--- config.mk ---
export PLATFORM = asap7
export DESIGN_NAME = cmp_search_ctrl
export DESIGN_NICKNAME = d
export VERILOG_FILES = /design/src/rtl/cmp_search_ctrl.sv
export SDC_FILE = /design/constraint.sdc
export NUM_CORES = 1
export LEC_CHECK = 0
export ABC_AREA = 1
export BUFFER_PORTS_ARGS = -buffer_cell BUFx2_ASAP7_75t_R
export CORE_ASPECT_RATIO = 0.8
export CORE_MARGIN = 1
export CORE_UTILIZATION = 63
export CORNER = WC
export CTS_CLUSTER_DIAMETER = 25
export DETAILED_ROUTE_END_ITERATION = 8
export PLACE_DENSITY_LB_ADDON = 0.15
export SLEW_MARGIN = 20
export SYNTH_ARGS = -nofsm -noshare
export SYNTH_HDL_FRONTEND = slang
export SYNTH_SLANG_ARGS = --single-unit
--- constraint.sdc ---
# times in ps, capacitances in fF
create_clock -name clk -period 980 [get_ports clk]
set_clock_uncertainty 5 [all_clocks]
set_input_delay 98 -clock clk [delete_from_list [all_inputs] [get_ports clk]]
set_output_delay 98 -clock clk [all_outputs]
set_load 0.5 [all_outputs]
--- src/rtl/cmp_search_ctrl.sv ---
// Purpose : binary-search initiator for a W-bit magnitude comparator; drives the
//           probe (comparator b) and steers on the one-hot lt/eq/gt flags.
// Latency : start edge, then one cycle per comparison (at most W+1), then one DONE cycle.
// Backpr. : none; start is only sampled in IDLE, so a held start re-launches after DONE.
//
// Ports
//   clk     rising-edge clock
//   rst     synchronous active-high reset, wins in every state
//   start   begin a search (sampled only while idle)
//   flags   comparator result {gt, eq, lt} for the current probe
//   probe   registered value driven to comparator b
//   busy    search in progress (PROBE and DONE cycles)
//   done    one-cycle completion pulse
//   found   a match was located (held until next start)
//   err     protocol or empty-range error (held until next start)
//   result  matched value, valid when found=1
//   steps   number of comparisons in the last/current search
module cmp_search_ctrl #(
  parameter int W = 4
) (
  input  logic         clk,
  input  logic         rst,
  input  logic         start,
  input  logic [2:0]   flags,
  output logic [W-1:0] probe,
  output logic         busy,
  output logic         done,
  output logic         found,
  output logic         err,
  output logic [W-1:0] result,
  output logic [W-1:0] steps
);

  typedef enum logic [1:0] {
    S_IDLE  = 2'd0,
    S_PROBE = 2'd1,
    S_DONE  = 2'd2
  } state_t;

  localparam logic [W-1:0] MAX_V   = {W{1'b1}};
  localparam logic [W-1:0] FIRST_P = {1'b0, {(W-1){1'b1}}};
  localparam logic [W:0]   ONE_X   = {{W{1'b0}}, 1'b1};
  localparam logic [W-1:0] ONE_W   = {{(W-1){1'b0}}, 1'b1};

  state_t       state_q, state_d;
  logic [W-1:0] lo_q, lo_d;
  logic [W-1:0] hi_q, hi_d;
  logic [W-1:0] probe_q, probe_d;
  logic [W-1:0] result_q, result_d;
  logic [W-1:0] steps_q, steps_d;
  logic         found_q, found_d;
  logic         err_q, err_d;

  // Midpoints of the two candidate sub-ranges, on W+1 bits so the sum cannot
  // overflow. The guards in the next-state logic ensure probe-1 / probe+1 are
  // only used where they do not wrap.
  logic [W:0] mid_lt;
  logic [W:0] mid_gt;

  always_comb begin
    mid_lt = ({1'b0, lo_q} + {1'b0, probe_q} - ONE_X) >> 1;
    mid_gt = ({1'b0, probe_q} + ONE_X + {1'b0, hi_q}) >> 1;
  end

  // State register
  always_ff @(posedge clk) begin
    if (rst) begin
      state_q  <= S_IDLE;
      lo_q     <= '0;
      hi_q     <= '0;
      probe_q  <= '0;
      result_q <= '0;
      steps_q  <= '0;
      found_q  <= 1'b0;
      err_q    <= 1'b0;
    end else begin
      state_q  <= state_d;
      lo_q     <= lo_d;
      hi_q     <= hi_d;
      probe_q  <= probe_d;
      result_q <= result_d;
      steps_q  <= steps_d;
      found_q  <= found_d;
      err_q    <= err_d;
    end
  end

  // Next-state and datapath update
  always_comb begin
    state_d  = state_q;
    lo_d     = lo_q;
    hi_d     = hi_q;
    probe_d  = probe_q;
    result_d = result_q;
    steps_d  = steps_q;
    found_d  = found_q;
    err_d    = err_q;

    case (state_q)
      S_IDLE: begin
        if (start) begin
          lo_d    = '0;
          hi_d    = MAX_V;
          probe_d = FIRST_P;
          steps_d = '0;
          found_d = 1'b0;
          err_d   = 1'b0;
          state_d = S_PROBE;
        end
      end

      S_PROBE: begin
        steps_d = steps_q + ONE_W;
        case (flags)
          3'b010: begin
            result_d = probe_q;
            found_d  = 1'b1;
            state_d  = S_DONE;
          end
          3'b001: begin
            // Value lies below the probe; nothing left if probe is the floor.
            if (probe_q == lo_q) begin
              err_d   = 1'b1;
              state_d = S_DONE;
            end else begin
              hi_d    = probe_q - ONE_W;
              probe_d = mid_lt[W-1:0];
            end
          end
          3'b100: begin
            if (probe_q == hi_q) begin
              err_d   = 1'b1;
              state_d = S_DONE;
            end else begin
              lo_d    = probe_q + ONE_W;
              probe_d = mid_gt[W-1:0];
            end
          end
          default: begin
            // Not one-hot: the comparator response cannot be trusted.
            err_d   = 1'b1;
            state_d = S_DONE;
          end
        endcase
      end

      S_DONE: begin
        state_d = S_IDLE;
      end

      default: begin
        state_d = S_IDLE;
      end
    endcase
  end

  // Outputs
  always_comb begin
    busy   = (state_q != S_IDLE);
    done   = (state_q == S_DONE);
    probe  = probe_q;
    found  = found_q;
    err    = err_q;
    result = result_q;
    steps  = steps_q;
  end

endmodule

======== Word level (Yosys, flattened, before mapping) ========
Index checks and enable logic that the tools add are counted.
operators by class
  add/subtract/negate cells ............... 7
  equality and inequality tests ........... 19
  muxes and demuxes ....................... 26
  reduce and logical (&&, ||, !) cells .... 11
operators with widths
  cell                 number
  $pmux 4 s2           5
  $mux 4               9
  $ne 3x3->1 const B   4
  $ne 2x2->1 const B   5
  $reduce_and 5->1     2
  $add 4x1->4 const B  2
  $eq 4x4->1           2
  $pmux 2 s2           2
  $reduce_and 4->1     2
  $mux 2               3
  $reduce_and 3->1     2
  $add 4x1->5 const B  1
  $add 4x4->5          1
  $add 5x4->5          1
  $sub 5x1->5 const B  1
  $mux 1               4
  $ne 2x1->1 const B   2
  $pmux 1 s2           2
  $reduce_and 2->1     2
  $reduce_bool 2->1    2
  $sub 4x1->4 const B  1
  $eq 3x1->1 const B   1
  $eq 3x2->1 const B   1
  $eq 3x3->1 const B   1
  other kinds (5)      5
storage, ports and cells
  bits in registers ....................... 24
  input bits .............................. 6
  output and inout port bits .............. 16
  logic and storage cells ................. 71

======== Logic depth before layout (Yosys ltp) ========
Gate-level depths: netlist of the first run.
  word-level depth ........................ 5
  gate-level depth with buffers ........... 11
  depth with buffers taken out ............ 10

======== Worst setup path after synthesis of the first run ========
OpenSTA, ideal clock, no wires.
  path kind ............................... reg-to-reg
  start ................................... register probe_q[2] (netlist: probe[2])
  end ..................................... register hi_q[2]
  arrival time ............................ 376.8 ps
  data required time ...................... 946.4 ps
  setup slack ............................. 569.6 ps
  cell stages (with the launch flop) ...... 10
  cell sequence ........................... DFFHQNx1 > BUFx6f > XOR2x2 > NOR2x2 > NAND3x2 > INVx2 > OAI21x1 > INVx3 > AO21x2 > NOR2x2
on the way
  word-level cells in the longest chain between the ends .. 4
ends and longest elaborated chain
  element                   line  source
  start: declaration        48    logic [W-1:0] probe_q, probe_d;
  start signal: assignment  80    probe_q <= probe_d;
  $sub 4x1->4               126   hi_d = probe_q - ONE_W;
  $mux 4                    122   if (probe_q == lo_q) begin
  $mux 4                    114   case (flags)
  $pmux 4 s2                99    case (state_q)
  end signal: assignment    79    hi_q <= hi_d;
  end: declaration          47    logic [W-1:0] hi_q, hi_d;
Parallel ways exist; a longest one is shown, timed or not. The select of a mux whose other input is x is not followed.
A chain may end at the register's enable or synchronous reset.

======== Worst setup path in the final report of the first run ========
  start ................................... register state_q[0]
  end ..................................... register lo_q[0]
on the way
  word-level cells in the longest chain between the ends .. 3
ends and longest elaborated chain
  element                                                    line  source
  start: declaration                                         45    state_t state_q, state_d;
  start signal: assignment                                   77    state_q <= state_d;
  $eq 2x1->1 or $logic_not 2->1 (tied branches)              99
  $ne 2x2->1 (no line) or $reduce_bool 2->1 (tied branches)  -
  $reduce_and 4->1 (no line)                                 -
  end signal: assignment                                     78    lo_q <= lo_d;
  end: declaration                                           46    logic [W-1:0] lo_q, lo_d;
Parallel ways exist; a longest one is shown, timed or not.

==> results.py, run 1 <==
metrics = {
    "status": {
        "status": "finished clean",
    },
    "critical_path": {
        "crit_path_end_kind": "flop",
        "worstPathArrival_ps": 527,
        "required_ps": 1030,
        "critPathLaunchType": "flop",
        "critical_path_class": "flop to flop",
        "worstPathMaxFanout": 11,
    },
    "floorplanning": {
        "dieArea_um2": 71.6,
        "core_um2": 40.7,
        "rows": 21,
        "die_w_um": 9.22,
        "die_h_um": 7.77,
        "ioPinCount": 22,
        "initial_utilization_pct": 64.4,
    },
    "global_route": {
        "grt_overflow": 0,
        "grt_start_max_net_pins": 17,
        "grt_pass1_wl_um": 737,
        "grt_util_all_layers_pct": 8.15,
        "grt_pass1_vias": 1583,
    },
    "pwr": {
        "leakage_nw": 314,
        "vdd_ir_drop_max_uv": 918,
        "power.total_mw": 0.0765,
        "p_per_area_nw_per_um2": 2740,
    },
    "synth": {
        "synth.distinct_cells": 31,
        "ys_ff_latch": 24,
        "yosys.area_share.adder_pct": 2.33,
        "synth_comb_area_leader": "simple AND/OR/NAND/NOR gates",
        "ys_warn_count": 1,
        "synthCells": 222,
        "synth.avg_cell_area_um2": 0.118,
        "synth_compound_area_share_pct": 22.4,
        "synth_area_um2": 26.2,
        "yosys.area_share.simple_pct": 27.9,
        "yosysSeqAreaShare_pct": 26.7,
        "syn-num-nets": 231,
        "synthXorXnorAreaFrac_pct": 7.94,
    },
    "sta": {
        "fin_crit_ps": 477,
        "finalHoldViolCount": 0,
        "fin_setup_tns_ps": 0,
        "setup_slack_ps": 503,
        "setup_viol": 0,
        "rsz0062_at_grt": "false",
        "maxSlewHeadroom_pct": 35.6,
        "worst_slew_pin_slew_ps": 206,
        "fmax_mhz": 2100,
        "slew_viol_final": 0,
        "period_share_pct": 48.6,
    },
    "clocking": {
        "clk_transition_reported_paths_ps": 68,
        "cts-resized-gates": 0,
        "ctsHoldBuffers": 0,
        "cts.sinks": 24,
        "cts_buffers": 3,
        "cts_setup_buffers": 0,
        "cts_buffer_depth": 2,
        "clk_latency_ps": 76,
        "cts_root_buf": "BUFx2",
        "htree_levels": 1,
        "cts_tree": "done",
    },
    "finish": {
        "multi_input_area_um2": 15.9,
        "drive_above_1_share_pct": 33.6,
        "fin_area_um2": 27.9,
        "final-seq-area_um2": 7.00,
        "synthToLayoutAreaGrowth_pct": 6.39,
        "fillerInstances": 220,
        "nets": 242,
        "n_antenna_cell": 0,
        "utilization_pct": 68.6,
    },
    "placed_design": {
        "gp_congestion": 0.525,
        "hpwl_um": 359,
        "portBuffers": 21,
        "pre_cts_ws_ps": 521,
        "place_area_um2": 27.6,
    },
    "worst_hold_path": {
        "hold_class": "primary input to flop",
    },
    "run": {
        "maxCapViolations": 0,
    },
    "route": {
        "wl_per_cell_um": 1.62,
        "via_per_inst": 6.36,
        "totalWireLength_um": 444,
        "drc_errors": 0,
        "num_vias": 1744,
        "drtAntennaViolNets": 0,
        "initialDrtViolationCount": 20,
        "first_pass_iters": 3,
    },
}
[area by class of cell]
type | count | area share (%)
well taps | 42 | 4.39
flip-flops and latches | 24 | 25.1
clock buffers | 4 | 1.20
multi-input cells | 142 | 56.9
inverters | 41 | 6.95
repair buffers | 21 | 5.48
[layout by cell type, fill, tap and decap left out, drive strengths merged]
cell type,netlist,layout
AOI22,2,2
AO21,6,6
XNOR2,6,6
AND3,8,8
FA,3,3
NAND3,2,2
OAI22,1,1
AND2,12,12
OA21,3,3
BUF,15,25
AO32,1,1
OR4,1,1
NAND2,32,32
XOR2,7,7
OAI21,16,16
INV,41,41
NOR2,18,18
DFFHQN,24,24
AOI21,15,15
AO22,1,1
OA211,6,6
OR3,2,2
[sequential cells by signal, summed over array words and instances, names as in the netlist]
signal   count
hi_q         4
lo_q         4
probe        4
result       4
steps        4
state_q      2
err          1
found        1
[stage by stage]
step | cells | hold WS (ps)
floorplan | 222 | 70.8
global placement | 270 | 72.9
detailed placement | 270 | 76.8
CTS | 274 | 44.2
global route | 274 | 42.6
finish | 274 | 42.3
[power by group]
part           switching, mW  leakage (nW)  internal, mW
Combinational         0.0192           244        0.0166
Clock                0.00718          4.71       0.00392
Sequential           0.00348          65.0        0.0258
Total                 0.0298           314        0.0464
[routing by layer]
metal / vias up / routed length, um / GRT usage (%)
M7: - / 0 / 0
M6: 0 / 0 / 0
M5: 0 / 12 / 2.48
M4: 19 / 40 / 2.58
M3: 96 / 216 / 16.1
M2: 930 / 174 / 18.5
M1: 699 / - / -
[synth_stat cells]
cell type	count	area (um2)
INVx1	34	1.49
NAND2x1	30	2.62
DFFHQNx1	24	7.00
OAI21x1	16	1.87
AOI21x1	15	1.75
AND2x2	12	1.05
NOR2x1	12	1.05
BUFx2	9	0.656
AND3x1	8	0.700
XOR2x2	7	1.12
NOR2x2	6	0.875
OA211x2	6	0.700
XNOR2x2	6	0.962
INVx2	5	0.292
BUFx4f	4	0.467
AO21x1	3	0.262
AO21x2	3	0.306
FAx1	3	0.612
OA21x2	3	0.306
AOI22x1	2	0.292
BUFx6f	2	0.292
NAND2x2	2	0.292
OR3x1	2	0.175
AO22x1	1	0.131
AO32x1	1	0.117
INVx3	1	0.0729
INVx4	1	0.0875
NAND3x1	1	0.160
NAND3x2	1	0.292
OAI22x1	1	0.146
OR4x1	1	0.102
[final timing paths]
kind	from	end	slack, ps	depth (start not counted)
max	state_q[0]	lo_q[0]	503	9
max reg2reg	state_q[0]	lo_q[0]	503	9
min	rst	found	42	2
min reg2reg	err	err	76	1
[cells by family after synthesis]
family | count (synthesis)
and+or+nand+nor | 75
buffers and inverters | 56
AOI/OAI and AO/OA | 51
DFF | 24
xor gates and xnor gates | 13
adders and majority gates | 3
[critical path: stages (launching register included)]
cell and delay (ps):
DFFHQNx1 110, INVx2 28, NAND2x2 47, INVx2 58, NAND2x1 62, NAND2x1 23, INVx1 26, NOR2x2 38
OA21x2 39, NOR2x1 15
(Power assumes the default switching activity.)
==> run 2, diff against run 1 <==
- CORE_UTILIZATION: 63 -> 59
- clock period: 980 -> 461 ps (I/O delays scaled with it)
==> run 2 against run 1 <==
Effect of this change:
- setup slack got worse by 480 ps
- clock power is 95% higher
- non-clock buffer count grew 6
- critical path type unchanged
- via count up 1.0%
- sequential cell count unchanged
- sequential power grew 110%
- count of clock-buffer cells in the layout is 1 lower
- die area is 5.1% higher
- global-route usage rose by 0.16 points
- cell area increased by 1.4%
==> results.py, run 2 (same netlist as run 1, synthesis figures left out) <==
metrics = {
    "status": {
        "status": "finished clean",
    },
    "floorplanning": {
        "core_um2": 41.9,
        "die_w_um": 9.46,
        "initial_utilization_pct": 62.6,
        "dieArea_um2": 75.3,
        "ioPinCount": 22,
        "die_h_um": 7.97,
        "rows": 21,
    },
    "worst_hold_path": {
        "hold_depth": 3,
        "min-delay-start": "rst",
        "hold_class": "primary input to flop",
        "hold-path-endpoint": "found",
    },
    "sta": {
        "fin_crit_ps": 440,
        "setup_viol": 0,
        "slew_viol_final": 0,
        "fin_setup_tns_ps": 0,
        "fmax_mhz": 2270,
        "finalHoldViolCount": 0,
        "period_share_pct": 95.4,
        "maxSlewHeadroom_pct": 32.8,
        "worst_slew_pin_slew_ps": 215,
        "rsz0062_at_grt": "false",
    },
    "route": {
        "initialDrtViolationCount": 42,
        "via_per_inst": 6.29,
        "totalWireLength_um": 455,
        "wl_m3_um": 223,
        "wl_m2_um": 176,
        "wl_per_cell_um": 1.63,
        "wl_m4_um": 40,
        "first_pass_iters": 3,
        "drc_errors": 0,
        "num_vias": 1762,
        "drtAntennaViolNets": 0,
    },
    "finish": {
        "fillerInstances": 219,
        "n_antenna_cell": 0,
        "nets": 248,
        "drive_above_1_share_pct": 35.3,
        "synthToLayoutAreaGrowth_pct": 7.89,
        "final_cell_mix": "INVx1 (34), NAND2x1 (30), BUFx2 (30)",
        "final_common_cell": "INVx1",
    },
    "global_route": {
        "grt_pass1_wl_um": 783,
        "grt_overflow": 0,
        "grt_pass1_vias": 1753,
        "grt_start_max_net_pins": 17,
        "grt_util_all_layers_pct": 8.31,
    },
    "critical_path": {
        "crit_path_end_kind": "flop",
        "r2r_end": "hi_q[3]",
        "required_ps": 513,
        "cpMostUsedCell": "NOR2x2",
        "r2r_slack_ps": 21,
        "cp_num_buf_inv": 2,
        "worstPathArrival_ps": 492,
        "worstPathMaxFanout": 8,
        "path_cells": "XOR2x2 -> NOR2x2 -> NAND3x2 -> INVx2 -> OAI21x1 -> INVx3 -> AO21x2 -> NOR2x2",
        "path_delay_family": "flip-flops",
        "cp_num_cells": 8,
        "slowest_stage": "DFFHQNx1",
        "critPathLaunchType": "flop",
        "crit_path_max_incr_delay_ps": 143,
        "r2r-start": "probe[1]",
        "critical_path_class": "flop to flop",
        "worst-r2r-cell-count": 8,
    },
    "placed_design": {
        "portBuffers": 21,
        "hpwl_um": 375,
        "gp_congestion": 0.537,
    },
    "clocking": {
        "cts.sinks": 24,
        "clk_latency_ps": 76,
        "htree_levels": 1,
        "cts_tree": "done",
        "cts_setup_buffers": 0,
        "ctsHoldBuffers": 1,
        "cts_buffer_depth": 2,
        "cts-resized-gates": 0,
        "clk_transition_reported_paths_ps": 68,
        "cts_root_buf": "BUFx2",
        "cts_buffers": 3,
    },
    "pwr": {
        "pwr-share-clk_pct": 13.5,
        "combPwrFrac_pct": 48.5,
        "power.total_mw": 0.161,
        "p_sw_mw": 0.0636,
        "p_sw_share_pct": 39.5,
        "seqPwrFrac_pct": 38.0,
        "p_per_area_nw_per_um2": 5690,
        "vdd_ir_drop_max_uv": 1920,
        "leakage_nw": 320,
        "p_int_mw": 0.0972,
    },
    "run": {
        "maxCapViolations": 0,
    },
}
-- run 2: cell types whose count changed in the layout (fill, tap and decap cells not counted), sizes merged --
cell	before	now
INV	41	42
BUF	25	30
-- run 2: worst min-delay path, cell delays in order --
cell,delay (ps)
BUFx2,19
BUFx2,44
AOI21x1,19
-- run 2: how the worst max path moves through the flow --
| stage | startpoint | to | slack [ps] |
|---|---|---|---|
| after global placement | probe[1] | probe[1] | 40 |
| final | probe[1] | hi_q[3] | 21 |
| after CTS | probe[1] | hi_q[3] | 21 |
| after floorplan | probe[2] | hi_q[2] | 51 |
| after detailed placement | probe[1] | hi_q[3] | 33 |
| after global routing | probe[1] | hi_q[3] | 6 |
-- run 2: final cells by class --
type                    count  area (um2)  share of cell area, %
multi-input cells         142        15.9                   56.1
clock buffers               3       0.219                  0.772
flip-flops and latches     24        7.00                   24.7
clock inverters             1      0.0729                  0.257
inverters                  41        1.94                   6.85
repair buffers             27        1.97                   6.95
well taps                  42        1.22                   4.33
-- run 2: power by group through the flow --
stage          clock network, mW  logic (mW)  registers, mW
2_1_floorplan                  0      0.0727         0.0611
3_3_place_gp                   0      0.0766         0.0630
3_5_place_dp                   0      0.0779         0.0633
4_1_cts                   0.0219      0.0783         0.0613
5_1_grt                   0.0234      0.0822         0.0617
6_report                  0.0217      0.0782         0.0613
-- run 2: routing by layer --
metal,vias to the layer above,part of all wire [%],GRT usage (%)
M1,711,-,-
M2,950,39,17.8
M3,82,49,17.5
M4,19,8.8,2.68
M5,0,3.3,2.41
M6,0,0,0
M7,-,0,0
-- run 2: through the flow --
stage / util (%) / setup slack, ps / instances / instance area, um2 / hold WS [ps]
5_1_grt: 67.5 / 6.23 / 280 / 28.3 / 15.0
4_1_cts: 67.5 / 21.4 / 280 / 28.3 / 15.5
2_1_floorplan: - / 50.6 / 222 / 26.2 / 65.7
6_report: 67.5 / 21.3 / 280 / 28.3 / 16.0
3_5_place_dp: 66.6 / 33.2 / 275 / 27.9 / 73.6
3_3_place_gp: 66.6 / 40.2 / 275 / 27.9 / 73.0
==> run 3, diff against run 2 <==
==> constraint.sdc (replaced) <==
# times in ps, capacitances in fF
create_clock -name clk -period 461 [get_ports clk]
set_clock_uncertainty 5 [all_clocks]
set_input_delay 23.05 -clock clk [delete_from_list [all_inputs] [get_ports clk]]
set_output_delay 23.05 -clock clk [all_outputs]
set_load 0.5 [all_outputs]
==> run 3 against run 2 <==
Effect of this change:
- first-iteration DRC count up 2.4%
- final cell count up 0.36%
- via count rose by 0.17%
- sequential share of layout area decreased by 0.063 points
- fmax decreased by 0.34%
- total power increased by 0.15%
- combinational power barely moved
- clock power about the same
- register-to-register slack worse by 2 ps
- global-route usage hardly changed
- routed wire length did not move
==> results.py, run 3 (same netlist as run 1, synthesis figures left out) <==
metrics = {
    "global_route": {
        "grt_start_max_net_pins": 17,
        "grt_overflow": 0,
        "grt_pass1_wl_um": 786,
        "grt_util_all_layers_pct": 8.35,
        "grt_pass1_vias": 1756,
    },
    "route": {
        "drc_errors": 0,
        "first_pass_iters": 3,
        "drtAntennaViolNets": 0,
        "wl_m4_um": 39,
        "wl_m3_um": 222,
        "initialDrtViolationCount": 43,
        "totalWireLength_um": 455,
        "num_vias": 1765,
        "wl_m2_um": 179,
        "via_per_inst": 6.28,
        "wl_per_cell_um": 1.62,
    },
    "floorplanning": {
        "initial_utilization_pct": 62.6,
        "rows": 21,
        "dieArea_um2": 75.3,
        "ioPinCount": 22,
        "core_um2": 41.9,
        "die_h_um": 7.97,
        "die_w_um": 9.46,
    },
    "critical_path": {
        "path_cells": "XOR2x2 -> NOR2x2 -> NAND3x2 -> INVx2 -> OAI21x1 -> INVx3 -> AO21x2 -> NOR2x2",
        "crit_path_max_incr_delay_ps": 143,
        "r2r-start": "probe[1]",
        "r2r_end": "hi_q[3]",
        "endpoint": "hi_q[3]",
        "worstPathArrival_ps": 493,
        "critical_path_class": "flop to flop",
        "required_ps": 513,
        "r2r_slack_ps": 20,
        "crit_path_end_kind": "flop",
        "worst-r2r-cell-count": 8,
        "crit_start": "probe[1]",
        "path_delay_family": "flip-flops",
        "worstPathMaxFanout": 8,
        "cpMostUsedCell": "NOR2x2",
        "cp_num_buf_inv": 2,
        "slowest_stage": "DFFHQNx1",
        "critPathLaunchType": "flop",
        "cp_num_cells": 8,
    },
    "clocking": {
        "cts-resized-gates": 0,
        "cts_root_buf": "BUFx2",
        "cts_buffers": 3,
        "cts.sinks": 24,
        "cts_tree": "done",
        "htree_levels": 1,
        "cts_buffer_depth": 2,
        "clk_transition_reported_paths_ps": 69,
        "clk_latency_ps": 76,
    },
    "sta": {
        "period_share_pct": 95.7,
        "fin_setup_tns_ps": 0,
        "fin_crit_ps": 441,
        "slew_viol_final": 0,
        "maxSlewHeadroom_pct": 33.9,
        "finalHoldViolCount": 0,
        "fmax_mhz": 2270,
        "fin_hold_ws_ps": 1.52,
        "setup_viol": 0,
        "worst_slew_pin_slew_ps": 211,
        "rsz0062_at_grt": "false",
    },
    "worst_hold_path": {
        "hold_class": "primary input to flop",
        "hold_depth": 4,
    },
    "finish": {
        "synthToLayoutAreaGrowth_pct": 8.17,
        "fillerInstances": 222,
        "nets": 249,
        "final_common_cell": "INVx1",
        "final_cell_mix": "INVx1 (34), BUFx2 (31), NAND2x1 (30)",
        "n_antenna_cell": 0,
        "stdcell_count": 281,
        "drive_above_1_share_pct": 35.6,
    },
    "placed_design": {
        "hpwl_um": 375,
        "dp_cells": 275,
        "portBuffers": 21,
        "gp_congestion": 0.537,
    },
    "pwr": {
        "leakage_nw": 321,
        "power.total_mw": 0.161,
        "vdd_ir_drop_max_uv": 1930,
        "p_per_area_nw_per_um2": 5680,
    },
    "status": {
        "status": "finished clean",
    },
    "run": {
        "maxCapViolations": 0,
    },
}
-- run 3: cell count changes in the layout (fill, tap and decap cells not counted), sizes merged --
cell | before | now
BUF | 30 | 31
-- run 3: worst min-delay path, delay by kind of cell --
kind / cells / cell delay [ps]
AO/OA/AOI/OAI: 1 / 29
AND/OR/NAND/NOR: 1 / 11
buffers and inverters: 2 / 52
-- run 3: layout make-up --
type / instances / area [um2] / area share (%)
well taps: 42 / 1.22 / 4.31
inverters: 41 / 1.94 / 6.83
repair buffers: 28 / 2.04 / 7.19
multi-input cells: 142 / 15.9 / 56.0
flip-flops and latches: 24 / 7.00 / 24.7
clock buffers: 3 / 0.219 / 0.770
clock inverters: 1 / 0.0729 / 0.257
-- run 3: timing repair --
item / 4_1_cts / 5_1_grt
hold endpoints to repair: 8 / 0
setup buffers: 0 / 0
hold buffers: 2 / 0
-- run 3: how the worst min path moves through the flow --
stage	startpoint	end	slack [ps]
2_1_floorplan	rst	found	43
3_3_place_gp	rst	found	63
3_5_place_dp	rst	found	65
4_1_cts	rst	hi_q[2]	2
5_1_grt	rst	hi_q[2]	2
6_report	rst	hi_q[2]	2
-- run 3: per-layer routing --
layer | vias up | part of all wire [%] | track usage (%)
M7 | - | 0 | 0
M6 | 0 | 0 | 0
M5 | 0 | 3.3 | 2.41
M4 | 17 | 8.6 | 2.68
M3 | 84 | 49 | 17.5
M2 | 951 | 39 | 18.0
M1 | 713 | - | -
-- run 3: stage by stage --
stage,instance area (um2),setup slack [ps],utilization (%)
after global placement,27.9,40.2,66.6
after CTS,28.4,21.4,67.7
after floorplan,26.2,50.6,-
after global routing,28.4,6.23,67.7
final,28.4,19.8,67.7
after detailed placement,27.9,33.2,66.6
-- run 3: power by group --
group / internal [mW] / switching (mW) / total, mW / leakage, nW
clock network: 0.00609 / 0.0158 / 0.0219 / 3.89
logic: 0.0363 / 0.0417 / 0.0782 / 252
registers: 0.0549 / 0.00636 / 0.0613 / 65.0
